**config.mk**
```make
export PLATFORM = asap7
export DESIGN_NAME = fb_scanout_vga
export DESIGN_NICKNAME = d
export VERILOG_FILES = /design/src/rtl/fb_scanout_vga_pkg.sv /design/src/rtl/vga_timing_gen.sv /design/src/rtl/fb_scanout_vga.sv
export SDC_FILE = /design/constraint.sdc
export NUM_CORES = 1
export LEC_CHECK = 0
export BUFFER_PORTS_ARGS = -buffer_cell BUFx4_ASAP7_75t_R
export CORE_MARGIN = 1.5
export CORE_UTILIZATION = 60
export CORNER = TC
export DETAILED_ROUTE_END_ITERATION = 12
export GPL_TIMING_DRIVEN = 0
export MAX_ROUTING_LAYER = M5
export PLACE_DENSITY = 0.84
export RECOVER_POWER = 25
export SKIP_LAST_GASP = 1
export SYNTH_ARGS = -nofsm -noshare
export SYNTH_HDL_FRONTEND = slang
export SYNTH_SLANG_ARGS = --single-unit
```
**constraint.sdc**
```tcl
# times in ps, capacitances in fF
create_clock -name clk -period 980 [get_ports clk]
set_input_delay 147 -clock clk [delete_from_list [all_inputs] [get_ports clk]]
set_output_delay 147 -clock clk [all_outputs]
set_load 2 [all_outputs]
```
**src/rtl/fb_scanout_vga_pkg.sv**
```systemverilog
// Shared VGA timing defaults and control-bundle type for the framebuffer scanout path.
package fb_scanout_vga_pkg;

    localparam int unsigned CNT_W = 10;

    localparam int unsigned DEF_H_ACTIVE = 640;
    localparam int unsigned DEF_H_FP     = 16;
    localparam int unsigned DEF_H_SYNC   = 96;
    localparam int unsigned DEF_H_BP     = 48;
    localparam int unsigned DEF_V_ACTIVE = 480;
    localparam int unsigned DEF_V_FP     = 10;
    localparam int unsigned DEF_V_SYNC   = 2;
    localparam int unsigned DEF_V_BP     = 33;

    // Region flags are carried as "asserted" bits; pin polarity is applied at the output only.
    typedef struct packed {
        logic de;
        logic hs;
        logic vs;
        logic fs;
    } vga_ctrl_t;

    function automatic logic sync_level(input logic asserted, input bit pol);
        return asserted ? pol : ~pol;
    endfunction

endpackage

```
**src/rtl/vga_timing_gen.sv**
```systemverilog
// Free-running VGA h/v counters with raw active, sync and frame-start decode.
module vga_timing_gen
    import fb_scanout_vga_pkg::*;
#(
    parameter int unsigned H_ACTIVE = DEF_H_ACTIVE,
    parameter int unsigned H_FP     = DEF_H_FP,
    parameter int unsigned H_SYNC   = DEF_H_SYNC,
    parameter int unsigned H_BP     = DEF_H_BP,
    parameter int unsigned V_ACTIVE = DEF_V_ACTIVE,
    parameter int unsigned V_FP     = DEF_V_FP,
    parameter int unsigned V_SYNC   = DEF_V_SYNC,
    parameter int unsigned V_BP     = DEF_V_BP
) (
    input  logic             clk_i,
    input  logic             rst_i,
    output logic [CNT_W-1:0] h_cnt_o,
    output logic [CNT_W-1:0] v_cnt_o,
    output vga_ctrl_t        ctrl_o
);
    localparam int unsigned H_TOTAL  = H_ACTIVE + H_FP + H_SYNC + H_BP;
    localparam int unsigned V_TOTAL  = V_ACTIVE + V_FP + V_SYNC + V_BP;
    localparam int unsigned HS_START = H_ACTIVE + H_FP;
    localparam int unsigned HS_END   = HS_START + H_SYNC;
    localparam int unsigned VS_START = V_ACTIVE + V_FP;
    localparam int unsigned VS_END   = VS_START + V_SYNC;

    logic [CNT_W-1:0] h_cnt_q, h_cnt_d;
    logic [CNT_W-1:0] v_cnt_q, v_cnt_d;

    always_comb begin
        h_cnt_d = h_cnt_q + CNT_W'(1);
        v_cnt_d = v_cnt_q;
        if (h_cnt_q == CNT_W'(H_TOTAL - 1)) begin
            h_cnt_d = '0;
            v_cnt_d = (v_cnt_q == CNT_W'(V_TOTAL - 1)) ? '0 : v_cnt_q + CNT_W'(1);
        end
    end

    always_ff @(posedge clk_i) begin
        if (rst_i) begin
            h_cnt_q <= '0;
            v_cnt_q <= '0;
        end else begin
            h_cnt_q <= h_cnt_d;
            v_cnt_q <= v_cnt_d;
        end
    end

    always_comb begin
        ctrl_o.de = (h_cnt_q < CNT_W'(H_ACTIVE)) && (v_cnt_q < CNT_W'(V_ACTIVE));
        ctrl_o.hs = (h_cnt_q >= CNT_W'(HS_START)) && (h_cnt_q < CNT_W'(HS_END));
        ctrl_o.vs = (v_cnt_q >= CNT_W'(VS_START)) && (v_cnt_q < CNT_W'(VS_END));
        ctrl_o.fs = (h_cnt_q == '0) && (v_cnt_q == '0);
    end

    assign h_cnt_o = h_cnt_q;
    assign v_cnt_o = v_cnt_q;

endmodule

```
**src/rtl/fb_scanout_vga.sv**
```systemverilog
// Scans a half-resolution RGB444 framebuffer out to VGA pins with 2x nearest-neighbour
// upscaling; all pin outputs trail the counters by exactly 3 cycles.
module fb_scanout_vga
    import fb_scanout_vga_pkg::*;
#(
    parameter int unsigned H_ACTIVE = DEF_H_ACTIVE,
    parameter int unsigned H_FP     = DEF_H_FP,
    parameter int unsigned H_SYNC   = DEF_H_SYNC,
    parameter int unsigned H_BP     = DEF_H_BP,
    parameter int unsigned V_ACTIVE = DEF_V_ACTIVE,
    parameter int unsigned V_FP     = DEF_V_FP,
    parameter int unsigned V_SYNC   = DEF_V_SYNC,
    parameter int unsigned V_BP     = DEF_V_BP,
    parameter int unsigned FB_W     = 320,
    parameter int unsigned FB_H     = 240,
    parameter int unsigned AW       = 17,
    parameter bit          SYNC_POL = 1'b0
) (
    input  logic          clk,
    input  logic          rst,
    output logic [AW-1:0] fb_addr,
    input  logic [11:0]   fb_data,
    output logic [3:0]    vga_r,
    output logic [3:0]    vga_g,
    output logic [3:0]    vga_b,
    output logic          vga_hs,
    output logic          vga_vs,
    output logic          vga_de,
    output logic          frame_start
);
    localparam int unsigned H_TOTAL = H_ACTIVE + H_FP + H_SYNC + H_BP;
    localparam int unsigned V_TOTAL = V_ACTIVE + V_FP + V_SYNC + V_BP;

    if ((FB_W * 2 != H_ACTIVE) || (FB_H * 2 != V_ACTIVE)) begin : g_bad_geometry
        $error("framebuffer must be exactly half the active area in each dimension");
    end

    logic [CNT_W-1:0] h_cnt, v_cnt;
    vga_ctrl_t        ctrl_raw, ctrl_q1, ctrl_q2, ctrl_q3;
    logic [AW-1:0]    row_base_q, row_base_d;
    logic [AW-1:0]    fb_addr_q, fb_addr_d;
    logic [11:0]      rgb_q, rgb_d;

    vga_timing_gen #(
        .H_ACTIVE (H_ACTIVE),
        .H_FP     (H_FP),
        .H_SYNC   (H_SYNC),
        .H_BP     (H_BP),
        .V_ACTIVE (V_ACTIVE),
        .V_FP     (V_FP),
        .V_SYNC   (V_SYNC),
        .V_BP     (V_BP)
    ) u_timing (
        .clk_i   (clk),
        .rst_i   (rst),
        .h_cnt_o (h_cnt),
        .v_cnt_o (v_cnt),
        .ctrl_o  (ctrl_raw)
    );

    // Advance one source row after every odd active line, so each row is shown twice.
    always_comb begin
        row_base_d = row_base_q;
        if (h_cnt == CNT_W'(H_TOTAL - 1)) begin
            if (v_cnt == CNT_W'(V_TOTAL - 1)) begin
                row_base_d = '0;
            end else if (v_cnt[0] && (v_cnt < CNT_W'(V_ACTIVE - 1))) begin
                row_base_d = row_base_q + AW'(FB_W);
            end
        end
    end

    // Freezing the address in blanking keeps it inside the buffer.
    assign fb_addr_d = ctrl_raw.de ? row_base_q + AW'(h_cnt[CNT_W-1:1]) : fb_addr_q;
    assign rgb_d     = ctrl_q2.de ? fb_data : 12'h000;

    always_ff @(posedge clk) begin
        if (rst) begin
            row_base_q <= '0;
            fb_addr_q  <= '0;
            ctrl_q1    <= '0;
            ctrl_q2    <= '0;
            ctrl_q3    <= '0;
            rgb_q      <= '0;
        end else begin
            row_base_q <= row_base_d;
            fb_addr_q  <= fb_addr_d;
            ctrl_q1    <= ctrl_raw;
            ctrl_q2    <= ctrl_q1;
            ctrl_q3    <= ctrl_q2;
            rgb_q      <= rgb_d;
        end
    end

    assign fb_addr     = fb_addr_q;
    assign vga_r       = rgb_q[11:8];
    assign vga_g       = rgb_q[7:4];
    assign vga_b       = rgb_q[3:0];
    assign vga_de      = ctrl_q3.de;
    assign frame_start = ctrl_q3.fs;
    assign vga_hs      = sync_level(ctrl_q3.hs, SYNC_POL);
    assign vga_vs      = sync_level(ctrl_q3.vs, SYNC_POL);

endmodule
```
==> flow_summary.html, run 1 <==
<table>
<tr><th>Metric</th><th>Value</th></tr>
<tr><th colspan="2">Cells and area</th></tr>
<tr><td>Growth of design area from synthesis to finish</td><td>17.5%</td></tr>
<tr><td>Reg area</td><td>between 20 and 25 µm²</td></tr>
<tr><td>Number of non-filler instances in the completed layout</td><td>484</td></tr>
<tr><td>Fill cell count</td><td>396</td></tr>
<tr><td>Proportion of layout cells with a drive suffix above 1</td><td>0.390</td></tr>
<tr><td>Final net count</td><td>429</td></tr>
<tr><td>Ant diodes</td><td>0</td></tr>
<tr><td>Area occupied by multi-input gates</td><td>23.2 µm²</td></tr>
<tr><th colspan="2">Die</th></tr>
<tr><td>Row Count</td><td>32</td></tr>
<tr><td>Area of the die</td><td>143 µm²</td></tr>
<tr><td>Effective utilization at floorplan</td><td>0.627</td></tr>
<tr><td>Vert. Die Dim</td><td>12.0 µm</td></tr>
<tr><td>Chip width</td><td>12.0 µm</td></tr>
<tr><td>Boundary Pins</td><td>47</td></tr>
<tr><td>Floorplan Core Area</td><td>approximately 77 µm²</td></tr>
<tr><th colspan="2">Synthesis</th></tr>
<tr><td>Leading post-synthesis cells by instance count</td><td>DFFHQNx1_ASAP7_75t_R (72), INVx1_ASAP7_75t_R (46), AND2x2_ASAP7_75t_R (27)</td></tr>
<tr><td>Synth warn</td><td>1</td></tr>
<tr><td>Number of synthesized register bits</td><td>72</td></tr>
<tr><td>Synth async-reset ratio</td><td>0</td></tr>
<tr><td>Gate count after technology mapping</td><td>around 360</td></tr>
<tr><td>Fraction of synthesized cell area taken by the top area cell type</td><td>0.435</td></tr>
<tr><td>Syn_nets</td><td>between 300 and 400</td></tr>
<tr><td>Cell accounting for the most synthesized area</td><td>DFFHQNx1_ASAP7_75t_R</td></tr>
<tr><td>Most frequently used cell type in the post-synthesis netlist</td><td>DFFHQNx1_ASAP7_75t_R</td></tr>
<tr><td>Main flop type after synthesis</td><td>DFFHQNx1_ASAP7_75t_R</td></tr>
<tr><td>Unique masters post-synth</td><td>40</td></tr>
<tr><td>Ranking of synthesized cells by area</td><td>DFFHQNx1_ASAP7_75t_R (44%), AND2x2_ASAP7_75t_R (4.9%), AND3x1_ASAP7_75t_R (4.2%), INVx1_ASAP7_75t_R (4.2%), NAND2x1_ASAP7_75t_R (4.0%)</td></tr>
<tr><td>Netlist area before placement</td><td>48.2 µm²</td></tr>
<tr><td>Synthesized area divided by synthesized cell count</td><td>0.135 µm²</td></tr>
<tr><td>Register area share after synthesis</td><td>0.435</td></tr>
<tr><th colspan="2">STA</th></tr>
<tr><td>Count of final max-slew check failures</td><td>0</td></tr>
<tr><td>Minimum clock period</td><td>347 ps</td></tr>
<tr><td>Worst slew margin relative to its limit</td><td>0.714</td></tr>
<tr><td>Setup repair after global routing missed its margin</td><td>no</td></tr>
<tr><td>Share of the clock period used by the worst path after layout</td><td>0.354</td></tr>
<tr><td>Slew at the pin closest to its max-slew limit</td><td>91.5 ps</td></tr>
<tr><td>Worst Clk Skew</td><td>7.69 ps</td></tr>
<tr><td>Sum of negative setup slack</td><td>0 ps</td></tr>
<tr><td>Highest attainable clock frequency</td><td>~2900 MHz</td></tr>
<tr><td>Number of setup violations in the final report</td><td>0</td></tr>
<tr><td>Endpoints failing hold</td><td>0</td></tr>
<tr><th colspan="2">Critical path</th></tr>
<tr><td>Crit path launch type</td><td>register</td></tr>
<tr><td>Origin of the worst setup path</td><td>u_timing.h_cnt_o[4]$_SDFF_PP0_</td></tr>
<tr><td>Arrival time of data at the critical path endpoint</td><td>403 ps</td></tr>
<tr><td>Category of the most critical setup path</td><td>register to register</td></tr>
<tr><td>Launch point of the worst reg-to-reg path</td><td>u_timing.h_cnt_o[4]$_SDFF_PP0_</td></tr>
<tr><td>Required time worst endpoint</td><td>1035 ps</td></tr>
<tr><td>Worst setup EP type</td><td>register</td></tr>
<tr><td>Top fanout value on the critical path</td><td>10</td></tr>
<tr><th colspan="2">Job</th></tr>
<tr><td>Max-cap violations</td><td>0</td></tr>
<tr><th colspan="2">CTS</th></tr>
<tr><td>Hold buffer count at cts</td><td>0</td></tr>
<tr><td>Clk sinks</td><td>roughly 70</td></tr>
<tr><td>Post-CTS setup buffer count</td><td>0</td></tr>
<tr><td>Clock-pin transition on the worst setup and hold timing paths</td><td>44 ps</td></tr>
<tr><td>Clock buffers created by TritonCTS</td><td>9</td></tr>
<tr><td>Maximum buffer depth of the clock tree</td><td>2</td></tr>
<tr><td>H-tree level count</td><td>3</td></tr>
<tr><td>CTS tree</td><td>done</td></tr>
<tr><td>Clk root buf</td><td>BUFx2_ASAP7_75t_R</td></tr>
<tr><td>Clock insertion delay at the later pin of the skew report</td><td>67 ps</td></tr>
<tr><td>CTS-repair resized insts</td><td>0</td></tr>
<tr><th colspan="2">Routing</th></tr>
<tr><td>Average wire per standard cell</td><td>1.72 µm</td></tr>
<tr><td>Wire length on M3</td><td>roughly 390 µm</td></tr>
<tr><td>DRC violation count after routing</td><td>0</td></tr>
<tr><td>Vias after detailed routing</td><td>between 3000 and 4000</td></tr>
<tr><td>DRC marker count from the first detailed-route iteration</td><td>94</td></tr>
<tr><td>Routed Antenna Nets</td><td>0</td></tr>
<tr><td>WL M2</td><td>346 µm</td></tr>
<tr><td>Routed length on M4</td><td>~75 µm</td></tr>
<tr><td>Routed WL</td><td>834 µm</td></tr>
<tr><td>Post-DR vias/cell</td><td>6.60</td></tr>
<tr><td>Number of search-and-repair iterations in the first detailed-routing pass</td><td>6</td></tr>
<tr><th colspan="2">Pwr</th></tr>
<tr><td>Combinational Power Share</td><td>0.054</td></tr>
<tr><td>Pwr/cell area</td><td>2740 nW/µm²</td></tr>
<tr><td>Static power due to leakage</td><td>58.3 nW</td></tr>
<tr><td>Net switching power</td><td>40.1 µW</td></tr>
<tr><td>Worst-case vdd ir drop</td><td>1.00 mV</td></tr>
<tr><td>Share of power burned in registers</td><td>0.569</td></tr>
<tr><td>Internal Power</td><td>115 µW</td></tr>
<tr><td>Fraction of power spent switching nets</td><td>0.258</td></tr>
<tr><td>Post-route total power</td><td>155 µW</td></tr>
<tr><td>Clock network fraction of design power</td><td>0.377</td></tr>
<tr><th colspan="2">Placement</th></tr>
<tr><td>Total instance count after detailed placement</td><td>468</td></tr>
<tr><td>Port-buffer cells</td><td>46</td></tr>
<tr><td>Routability congestion estimate</td><td>0.527</td></tr>
<tr><td>HPWL Detailed</td><td>between 600 and 700 µm</td></tr>
<tr><th colspan="2">Status</th></tr>
<tr><td>Run status</td><td>finished, final reports clean</td></tr>
<tr><th colspan="2">Global routing</th></tr>
<tr><td>Largest net degree at the start of global routing</td><td>15</td></tr>
<tr><td>GR Util All Layers</td><td>0.0963</td></tr>
<tr><td>Vias in the first global route</td><td>between 2000 and 3000</td></tr>
<tr><td>First-pass GRT wire length</td><td>1340 µm</td></tr>
<tr><td>Global-route congestion overflow total</td><td>0</td></tr>
<tr><th colspan="2">Hold path</th></tr>
<tr><td>Kind of path behind the tightest hold check</td><td>register to register</td></tr>
<tr><td>Hold path startpoint</td><td>ctrl_q1[0]$_SDFF_PP0_</td></tr>
</table>
==> layout make-up <==
| type | instances | area share |
|---|---|---|
| Timing Repair Buffer | 46 | 0.0828 |
| Tap cell | 64 | 0.0329 |
| Clock buffer | 10 | 0.0193 |
| Clock inverter | 6 | 0.0139 |
| Inverter | 46 | 0.0355 |
| Buffer | 22 | 0.0360 |
| Multi-Input combinational cell | 218 | 0.409 |
| Sequential cell | 72 | 0.370 |
==> final timing paths <==
| kind | end | slack [ps] | cells after the start |
|---|---|---|---|
| min | ctrl_q2[0]$_SDFF_PP0_ | 43 | 1 |
| max reg2reg | row_base_q[10]$_SDFFE_PP0P_ | 633 | 5 |
| max | row_base_q[10]$_SDFFE_PP0P_ | 633 | 5 |
| min reg2reg | ctrl_q2[0]$_SDFF_PP0_ | 43 | 1 |
==> cells by family after synthesis <==
kind of cell / after synthesis / synth area share
and+or+nand+nor: 142 / 0.277
DFF: 72 / 0.435
buffers and inverters: 68 / 0.0840
AOI/OAI and AO/OA: 62 / 0.157
xor gates and xnor gates: 14 / 0.0465
==> worst max-delay path, stage by stage, from the launching register on <==
cell,delay (ps)
DFFHQNx1_ASAP7_75t_R,79
OR5x1_ASAP7_75t_R,71
OR5x1_ASAP7_75t_R,59
OAI22x1_ASAP7_75t_R,49
AND5x1_ASAP7_75t_R,51
AO221x2_ASAP7_75t_R,23
==> layout by cell type, fill, tap and decap left out, drive strengths merged, types with 2 or more instances in the layout <==
cell    Yosys  layout
AND2       27      27
AND3       23      23
AND4        7       7
AND5        4       4
AO21       11      11
AO22        3       3
AO221       2       2
AO32        2       2
BUF        22      78
DFFHQN     72      72
INV        46      51
NAND2      22      22
NAND3       4       4
NOR2       16      16
NOR3        2       2
OA21        4       4
OA211      14      14
OA22        2       2
OAI21      15      15
OAI22       3       3
OR2        10      10
OR3        16      16
OR4         8       8
OR5         3       3
XNOR2      10      10
XOR2        4       4
==> layer usage <==
metal  vias to the layer above  share of wire  global-route usage
M7                           -              0                   -
M6                           0              0                   -
M5                           0          0.032              0.0277
M4                          28          0.090              0.0192
M3                         170           0.46               0.143
M2                        1679           0.41               0.172
M1                        1317              -                   -
==> state kept, by name (all words and copies together) (netlist names), 2 cells and up <==
signal and flops:
fb_addr 17, rgb_q 12, row_base_q 11, u_timing.h_cnt_o 10
u_timing.v_cnt_o 10, ctrl_q1 4, ctrl_q2 4, ctrl_q3 2
==> per-stage QoR <==
stage / utilization / hold WS (ps) / area (µm²) / worst slack (ps)
floorplan: - / 48.9 / 48.2 / 654
global placement: 0.712 / 49.2 / 54.8 / 611
detailed placement: 0.712 / 49.3 / 54.8 / 611
CTS: 0.736 / 43.7 / 56.7 / 634
global route: 0.736 / 46.7 / 56.7 / 622
finish: 0.736 / 43.2 / 56.7 / 633
==> power groups by stage <==
stage          clock network (mW)  logic [mW]  registers [mW]
3_3_place_gp                    0     0.00828          0.0924
5_1_grt                    0.0618     0.00875          0.0884
6_report                   0.0585     0.00836          0.0883
3_5_place_dp                    0     0.00838          0.0924
4_1_cts                    0.0587     0.00842          0.0884
2_1_floorplan                   0     0.00526          0.0923
Note: power is estimated with default switching activity, not from simulation.
==> run 2, diff against run 1 <==
Settings changed: CORE_UTILIZATION 60 to 52, PLACE_DENSITY 0.84 to 0.77.
Clock period 980 ps to 290 ps, I/O delays scaled along.
==> run 2 against run 1 <==
  * Final cell count up 9.7%
  * The flow now finishes with violations (setup timing)
  * Sequential power rose to 3.4 times the previous value
  * Critical endpoint unchanged
  * Via count up 6.5%
  * Largest cell class unchanged
  * Critical path depth grew 1
  * Register-to-register slack got worse by 650 ps
  * Sequential cell count did not move
  * Clock skew rose by 0.16 ps
  * Critical path type unchanged
==> flow_summary.html, run 2 (synthesis results as in run 1) <==
<table>
<tr><th>Metric</th><th>Value</th></tr>
<tr><th colspan="2">CTS</th></tr>
<tr><td>Clk sinks</td><td>72</td></tr>
<tr><td>Clock insertion delay at the later pin of the skew report</td><td>67 ps</td></tr>
<tr><td>H-tree level count</td><td>3</td></tr>
<tr><td>Clock-pin transition on the worst setup and hold timing paths</td><td>~46 ps</td></tr>
<tr><td>Clk root buf</td><td>BUFx2_ASAP7_75t_R</td></tr>
<tr><td>CTS tree</td><td>done</td></tr>
<tr><td>Clock buffers created by TritonCTS</td><td>9</td></tr>
<tr><td>Maximum buffer depth of the clock tree</td><td>2</td></tr>
<tr><th colspan="2">Critical path</th></tr>
<tr><td>Arrival time of data at the critical path endpoint</td><td>356 ps</td></tr>
<tr><td>Worst setup EP type</td><td>register</td></tr>
<tr><td>Worst reg2reg setup slack</td><td>-13 ps</td></tr>
<tr><td>Ordered cell list for the critical path</td><td>OR5x1, OR5x1, OAI22x1, BUFx6f, AND5x2, AO221x2</td></tr>
<tr><td>Worst setup endpoint</td><td>row_base_q[10]$_SDFFE_PP0P_</td></tr>
<tr><td>Total buffers and inverters traversed by the critical path</td><td>1</td></tr>
<tr><td>Worst Reg2Reg Path Length in Cells</td><td>6</td></tr>
<tr><td>Crit path top cell by count</td><td>OR5x1_ASAP7_75t_R</td></tr>
<tr><td>Top fanout value on the critical path</td><td>5</td></tr>
<tr><td>Number of cells on the critical path</td><td>6</td></tr>
<tr><td>Family of cells with the greatest summed delay on the critical path</td><td>simple AND/OR/NAND/NOR gates</td></tr>
<tr><td>Category of the most critical setup path</td><td>register to register</td></tr>
<tr><td>Origin of the worst setup path</td><td>u_timing.h_cnt_o[2]$_SDFF_PP0_</td></tr>
<tr><td>Crit path launch type</td><td>register</td></tr>
<tr><td>Launch point of the worst reg-to-reg path</td><td>u_timing.h_cnt_o[2]$_SDFF_PP0_</td></tr>
<tr><td>Cell with the biggest individual delay on the critical path</td><td>OR5x1_ASAP7_75t_R</td></tr>
<tr><td>Maximum single-stage delay on the critical path</td><td>just over 60 ps</td></tr>
<tr><td>Endpoint of the worst register-to-register path</td><td>row_base_q[10]$_SDFFE_PP0P_</td></tr>
<tr><td>Required time worst endpoint</td><td>approximately 340 ps</td></tr>
<tr><th colspan="2">Die</th></tr>
<tr><td>Effective utilization at floorplan</td><td>0.531</td></tr>
<tr><td>Row Count</td><td>35</td></tr>
<tr><td>Floorplan Core Area</td><td>slightly above 90 µm²</td></tr>
<tr><td>Chip width</td><td>12.6 µm</td></tr>
<tr><td>Area of the die</td><td>160 µm²</td></tr>
<tr><td>Vert. Die Dim</td><td>12.6 µm</td></tr>
<tr><td>Boundary Pins</td><td>47</td></tr>
<tr><th colspan="2">STA</th></tr>
<tr><td>Number of setup violations in the final report</td><td>8</td></tr>
<tr><td>Worst Setup Slack, final</td><td>-12.5 ps</td></tr>
<tr><td>Worst Clk Skew</td><td>7.86 ps</td></tr>
<tr><td>Sum of negative setup slack</td><td>-71.5 ps</td></tr>
<tr><td>Endpoints failing hold</td><td>0</td></tr>
<tr><td>Share of the clock period used by the worst path after layout</td><td>1.04</td></tr>
<tr><td>Slew at the pin closest to its max-slew limit</td><td>76.2 ps</td></tr>
<tr><td>Highest attainable clock frequency</td><td>3310 MHz</td></tr>
<tr><td>Count of final max-slew check failures</td><td>0</td></tr>
<tr><td>Worst slew margin relative to its limit</td><td>0.762</td></tr>
<tr><td>Minimum clock period</td><td>303 ps</td></tr>
<tr><td>Setup repair after global routing missed its margin</td><td>yes</td></tr>
<tr><th colspan="2">Pwr</th></tr>
<tr><td>Static power due to leakage</td><td>66.0 nW</td></tr>
<tr><td>Share of power burned in registers</td><td>0.565</td></tr>
<tr><td>Pwr/cell area</td><td>8570 nW/µm²</td></tr>
<tr><td>Fraction of power spent switching nets</td><td>0.263</td></tr>
<tr><td>Combinational Power Share</td><td>0.066</td></tr>
<tr><td>Net switching power</td><td>roughly 140 µW</td></tr>
<tr><td>Internal Power</td><td>387 µW</td></tr>
<tr><td>Worst-case vdd ir drop</td><td>3.15 mV</td></tr>
<tr><td>Clock network fraction of design power</td><td>0.369</td></tr>
<tr><th colspan="2">Cells and area</th></tr>
<tr><td>Ant diodes</td><td>0</td></tr>
<tr><td>Most common library cell in the layout ignoring fill and taps</td><td>DFFHQNx1_ASAP7_75t_R</td></tr>
<tr><td>Most frequent cells in the layout</td><td>DFFHQNx1_ASAP7_75t_R (72), BUFx4_ASAP7_75t_R (47), INVx1_ASAP7_75t_R (46), BUFx2_ASAP7_75t_R (33), BUFx3_ASAP7_75t_R (28)</td></tr>
<tr><td>Number of non-filler instances in the completed layout</td><td>between 500 and 600</td></tr>
<tr><td>Number of flip-flops under the largest register name</td><td>17</td></tr>
<tr><td>Final net count</td><td>470</td></tr>
<tr><td>Util after Layout</td><td>0.675</td></tr>
<tr><td>Non-Filler Cell Area, Final</td><td>a little over 60 µm²</td></tr>
<tr><td>Growth of design area from synthesis to finish</td><td>27.2%</td></tr>
<tr><td>Proportion of layout cells with a drive suffix above 1</td><td>0.460</td></tr>
<tr><th colspan="2">Placement</th></tr>
<tr><td>HPWL Detailed</td><td>640 µm</td></tr>
<tr><td>Port-buffer cells</td><td>46</td></tr>
<tr><td>Total instance count after detailed placement</td><td>474</td></tr>
<tr><td>Area of placed instances</td><td>55.0 µm²</td></tr>
<tr><td>Routability congestion estimate</td><td>0.571</td></tr>
<tr><th colspan="2">Routing</th></tr>
<tr><td>DRC violation count after routing</td><td>0</td></tr>
<tr><td>Routed WL</td><td>923 µm</td></tr>
<tr><td>DRC marker count from the first detailed-route iteration</td><td>97</td></tr>
<tr><td>Post-DR vias/cell</td><td>6.41</td></tr>
<tr><td>Average wire per standard cell</td><td>between 1.5 and 2 µm</td></tr>
<tr><td>Routed Antenna Nets</td><td>0</td></tr>
<tr><td>Vias after detailed routing</td><td>~3400</td></tr>
<tr><td>Number of search-and-repair iterations in the first detailed-routing pass</td><td>2</td></tr>
<tr><th colspan="2">Status</th></tr>
<tr><td>Violations in the final reports</td><td>setup timing</td></tr>
<tr><td>Run status</td><td>complete, but fails checks</td></tr>
<tr><th colspan="2">Global routing</th></tr>
<tr><td>Global routing usage on M3</td><td>0.141</td></tr>
<tr><td>M4 Resource Use GR</td><td>0.0221</td></tr>
<tr><td>GR Util All Layers</td><td>0.0940</td></tr>
<tr><td>Global-route congestion overflow total</td><td>0</td></tr>
<tr><td>Global routing's busiest layer</td><td>M2</td></tr>
<tr><td>Global-route track usage on M2</td><td>0.172</td></tr>
<tr><td>Vias in the first global route</td><td>approximately 3200</td></tr>
<tr><td>First-pass GRT wire length</td><td>1530 µm</td></tr>
<tr><td>Largest net degree at the start of global routing</td><td>15</td></tr>
<tr><th colspan="2">Job</th></tr>
<tr><td>Max-cap violations</td><td>0</td></tr>
<tr><th colspan="2">Hold path</th></tr>
<tr><td>Hold path startpoint</td><td>fb_data[5]</td></tr>
<tr><td>Kind of path behind the tightest hold check</td><td>input port to register</td></tr>
</table>
## run 2: what timing repair did
item,CTS,global route
gates cloned,1,0
hold endpoints to repair,12,0
setup buffers,23,5
gates resized for setup,4,8
pin swaps,9,6
setup endpoints to repair,20,19
hold buffers,12,0
## run 2: area by class of cell
| type | count | area, µm² |
|---|---|---|
| fill | 456 | 29.5 |
| multi-input combinational | 218 | 23.9 |
| inverter | 46 | 2.01 |
| tap | 70 | 2.04 |
| buffer | 22 | 2.14 |
| sequential | 72 | 21.0 |
| clock inverter | 5 | 0.962 |
| clock buffer | 11 | 1.06 |
| timing repair buffer | 87 | 8.28 |
## run 2: worst register-to-register path: cells and delay by family (launching register included)
kind,cells,stage delay (ps)
simple gates,3,156
buf+inv,1,25
compound gates,2,48
flops,1,61
## run 2: layer usage
layer | part of all wire | vias to the layer above | wire length (µm)
M7 | 0 | - | 0
M6 | 0 | 0 | 0
M5 | 0.022 | 0 | 20
M4 | 0.067 | 22 | 62
M3 | 0.49 | 155 | 450
M2 | 0.42 | 1828 | 391
M1 | - | 1397 | -
## run 2: per-stage QoR
step	power [mW]	hold WS, ps	setup slack [ps]
2_1_floorplan	0.330	48.9	-26.6
3_3_place_gp	0.340	49.0	-46.1
3_5_place_dp	0.341	49.2	-47.6
4_1_cts	0.525	11.7	-10.5
5_1_grt	0.538	6.64	-19.2
6_report	0.526	10.4	-12.5
## run 2: worst min-delay path by stage
stage	cells after the start	to	slack (ps)
after floorplan	1	ctrl_q2[0]$_SDFF_PP0_	49
after global placement	1	ctrl_q2[0]$_SDFF_PP0_	49
after detailed placement	1	ctrl_q2[2]$_SDFF_PP0_	49
after CTS	3	rgb_q[5]$_SDFF_PP0_	12
after global routing	3	rgb_q[5]$_SDFF_PP0_	7
final	3	rgb_q[5]$_SDFF_PP0_	10
## run 2: power groups by stage
stage,clock [mW],combinational [mW],sequential [mW]
after global routing,0.204,0.0363,0.297
final,0.194,0.0346,0.297
after global placement,0,0.0282,0.312
after detailed placement,0,0.0283,0.312
after floorplan,0,0.0177,0.312
after CTS,0.194,0.0344,0.297
==> run 3, diff against run 2 <==
Settings changed: CORE_UTILIZATION 52 to 54, CTS_BUF_LIST from default to BUFx4_ASAP7_75t_R BUFx8_ASAP7_75t_R, PLACE_DENSITY 0.77 to 0.79.
==> run 3 against run 2 <==
  * The run still ends with setup timing unresolved
  * Utilization grew 1.4 points
  * Total power shrank 1.9%
  * Sequential share of layout area grew 1.1 points
  * Largest cell class unchanged
  * Cell area shrank 3.1%
  * Global-route usage shrank 0.11 points
  * First-iteration DRC count grew 1.0%
  * Critical path type unchanged
  * Critical path depth shrank 1
==> flow_summary.html, run 3 (synthesis results as in run 1) <==
<table>
<tr><th>Metric</th><th>Value</th></tr>
<tr><th colspan="2">Cells and area</th></tr>
<tr><td>Number of flip-flops under the largest register name</td><td>17</td></tr>
<tr><td>Proportion of layout cells with a drive suffix above 1</td><td>0.437</td></tr>
<tr><td>Most common library cell in the layout ignoring fill and taps</td><td>DFFHQNx1_ASAP7_75t_R</td></tr>
<tr><td>Fill cell count</td><td>442</td></tr>
<tr><td>Growth of design area from synthesis to finish</td><td>23.3%</td></tr>
<tr><td>Most frequent cells in the layout</td><td>DFFHQNx1_ASAP7_75t_R (71), BUFx4_ASAP7_75t_R (57), INVx1_ASAP7_75t_R (46), BUFx3_ASAP7_75t_R (29), AND2x2_ASAP7_75t_R (27)</td></tr>
<tr><td>Ant diodes</td><td>0</td></tr>
<tr><td>Final net count</td><td>458</td></tr>
<tr><td>Non-Filler Cell Area, Final</td><td>59.5 µm²</td></tr>
<tr><td>Util after Layout</td><td>0.689</td></tr>
<tr><td>Number of non-filler instances in the completed layout</td><td>approximately 520</td></tr>
<tr><th colspan="2">Critical path</th></tr>
<tr><td>Ordered cell list for the critical path</td><td>OR5x1, OR5x2, OR4x1, XOR2x2, AND2x2</td></tr>
<tr><td>Endpoint of the worst register-to-register path</td><td>u_timing.v_cnt_o[7]$_SDFFE_PP0P_</td></tr>
<tr><td>Maximum single-stage delay on the critical path</td><td>66 ps</td></tr>
<tr><td>Crit path launch type</td><td>register</td></tr>
<tr><td>Launch point of the worst reg-to-reg path</td><td>u_timing.h_cnt_o[2]$_SDFF_PP0_</td></tr>
<tr><td>Top fanout value on the critical path</td><td>4</td></tr>
<tr><td>Cell with the biggest individual delay on the critical path</td><td>OR5x2_ASAP7_75t_R</td></tr>
<tr><td>Worst setup EP type</td><td>register</td></tr>
<tr><td>Origin of the worst setup path</td><td>u_timing.h_cnt_o[2]$_SDFF_PP0_</td></tr>
<tr><td>Arrival time of data at the critical path endpoint</td><td>352 ps</td></tr>
<tr><td>Worst setup endpoint</td><td>u_timing.v_cnt_o[7]$_SDFFE_PP0P_</td></tr>
<tr><td>Required time worst endpoint</td><td>341 ps</td></tr>
<tr><td>Worst reg2reg setup slack</td><td>-11 ps</td></tr>
<tr><td>Worst Reg2Reg Path Length in Cells</td><td>5</td></tr>
<tr><td>Category of the most critical setup path</td><td>register to register</td></tr>
<tr><th colspan="2">Routing</th></tr>
<tr><td>Routed WL</td><td>888 µm</td></tr>
<tr><td>Average wire per standard cell</td><td>1.72 µm</td></tr>
<tr><td>Number of search-and-repair iterations in the first detailed-routing pass</td><td>3</td></tr>
<tr><td>DRC violation count after routing</td><td>0</td></tr>
<tr><td>Vias after detailed routing</td><td>3327</td></tr>
<tr><td>Post-DR vias/cell</td><td>6.44</td></tr>
<tr><td>Routed Antenna Nets</td><td>0</td></tr>
<tr><td>DRC marker count from the first detailed-route iteration</td><td>between 90 and 100</td></tr>
<tr><th colspan="2">Global routing</th></tr>
<tr><td>Vias in the first global route</td><td>between 3000 and 4000</td></tr>
<tr><td>GR Util All Layers</td><td>0.0929</td></tr>
<tr><td>Global-route congestion overflow total</td><td>0</td></tr>
<tr><td>Largest net degree at the start of global routing</td><td>14</td></tr>
<tr><td>First-pass GRT wire length</td><td>1430 µm</td></tr>
<tr><th colspan="2">Placement</th></tr>
<tr><td>HPWL Detailed</td><td>around 640 µm</td></tr>
<tr><td>Routability congestion estimate</td><td>0.560</td></tr>
<tr><td>Total instance count after detailed placement</td><td>472</td></tr>
<tr><td>Worst slack, placed</td><td>-48.7 ps</td></tr>
<tr><td>Port-buffer cells</td><td>46</td></tr>
<tr><td>Area of placed instances</td><td>55.0 µm²</td></tr>
<tr><th colspan="2">STA</th></tr>
<tr><td>Worst slew margin relative to its limit</td><td>0.777</td></tr>
<tr><td>Setup repair after global routing missed its margin</td><td>yes</td></tr>
<tr><td>Endpoints failing hold</td><td>0</td></tr>
<tr><td>Worst Clk Skew</td><td>5.00 ps</td></tr>
<tr><td>Highest attainable clock frequency</td><td>roughly 3300 MHz</td></tr>
<tr><td>Share of the clock period used by the worst path after layout</td><td>1.04</td></tr>
<tr><td>Number of setup violations in the final report</td><td>5</td></tr>
<tr><td>Minimum clock period</td><td>~300 ps</td></tr>
<tr><td>Final worst hold slack</td><td>3.83 ps</td></tr>
<tr><td>Sum of negative setup slack</td><td>-38.6 ps</td></tr>
<tr><td>Slew at the pin closest to its max-slew limit</td><td>71.5 ps</td></tr>
<tr><td>Count of final max-slew check failures</td><td>0</td></tr>
<tr><td>Worst Setup Slack, final</td><td>-11.0 ps</td></tr>
<tr><th colspan="2">Pwr</th></tr>
<tr><td>Static power due to leakage</td><td>between 60 and 70 nW</td></tr>
<tr><td>Worst-case vdd ir drop</td><td>between 3 and 4 mV</td></tr>
<tr><td>Pwr/cell area</td><td>8670 nW/µm²</td></tr>
<tr><td>Post-route total power</td><td>~520 µW</td></tr>
<tr><th colspan="2">Die</th></tr>
<tr><td>Row Count</td><td>34</td></tr>
<tr><td>Effective utilization at floorplan</td><td>0.559</td></tr>
<tr><td>Area of the die</td><td>155 µm²</td></tr>
<tr><td>Floorplan Core Area</td><td>86.3 µm²</td></tr>
<tr><td>Vert. Die Dim</td><td>12.5 µm</td></tr>
<tr><td>Chip width</td><td>12.5 µm</td></tr>
<tr><td>Boundary Pins</td><td>47</td></tr>
<tr><th colspan="2">CTS</th></tr>
<tr><td>CTS tree</td><td>done</td></tr>
<tr><td>Clock insertion delay at the later pin of the skew report</td><td>64 ps</td></tr>
<tr><td>Maximum buffer depth of the clock tree</td><td>2</td></tr>
<tr><td>Clock buffers created by TritonCTS</td><td>9</td></tr>
<tr><td>Clk sinks</td><td>72</td></tr>
<tr><td>H-tree level count</td><td>3</td></tr>
<tr><td>Clk root buf</td><td>BUFx4_ASAP7_75t_R</td></tr>
<tr><td>Hold buffer count at cts</td><td>0</td></tr>
<tr><td>Clock-pin transition on the worst setup and hold timing paths</td><td>approximately 27 ps</td></tr>
<tr><th colspan="2">Job</th></tr>
<tr><td>Max-cap violations</td><td>0</td></tr>
<tr><th colspan="2">Status</th></tr>
<tr><td>Run status</td><td>complete, but fails checks</td></tr>
<tr><td>Violations in the final reports</td><td>setup timing</td></tr>
<tr><th colspan="2">Hold path</th></tr>
<tr><td>Kind of path behind the tightest hold check</td><td>input port to register</td></tr>
<tr><td>Depth of the worst hold-timing path</td><td>2</td></tr>
</table>
[run 3: metal layers]
layer / vias to the layer above / wire [µm] / track usage
M4: 24 / 76 / 0.0170
M5: 0 / 21 / 0.0208
M2: 1770 / 369 / 0.164
M6: 0 / 0 / -
M3: 158 / 420 / 0.144
M7: - / 0 / -
M1: 1375 / - / -
[run 3: worst max-delay path, delay by kind of cell (launching register included)]
| kind | cells | cell delay (ps) |
|---|---|---|
| flip-flops | 1 | 57 |
| AND/OR/NAND/NOR | 4 | 195 |
| XOR/XNOR | 1 | 37 |
[run 3: repair_timing]
action                     4_1_cts  5_1_grt
setup endpoints to repair       19       14
pin swaps                        6        9
resized for setup                1        6
setup buffers                   21        8
hold endpoints to repair         0        0
[run 3: worst min path at each step]
stage	slack, ps	to	from
global route	0.7	rgb_q[11]$_SDFF_PP0_	fb_data[11]
finish	4	rgb_q[11]$_SDFF_PP0_	fb_data[11]
global placement	49	ctrl_q2[1]$_SDFF_PP0_	ctrl_q1[1]$_SDFF_PP0_
CTS	4	rgb_q[11]$_SDFF_PP0_	fb_data[11]
detailed placement	50	ctrl_q3[2]$_SDFF_PP0_	ctrl_q2[2]$_SDFF_PP0_
floorplan	49	ctrl_q2[0]$_SDFF_PP0_	ctrl_q1[0]$_SDFF_PP0_
[run 3: report_power, final]
part           switching (mW)  total (mW)  internal (mW)
clock                   0.113       0.186         0.0726
sequential            0.00157       0.298          0.297
combinational          0.0143      0.0315         0.0172
[run 3: cell type report]
| type | instances | area, µm² | area share |
|---|---|---|---|
| inverter | 46 | 2.01 | 0.0338 |
| clock buffer | 10 | 1.02 | 0.0172 |
| tap | 68 | 1.98 | 0.0333 |
| sequential | 72 | 21.0 | 0.353 |
| multi-input combinational | 218 | 23.4 | 0.393 |
| buffer | 22 | 2.11 | 0.0355 |
| timing repair buffer | 75 | 7.41 | 0.125 |
| clock inverter | 6 | 0.539 | 0.00907 |
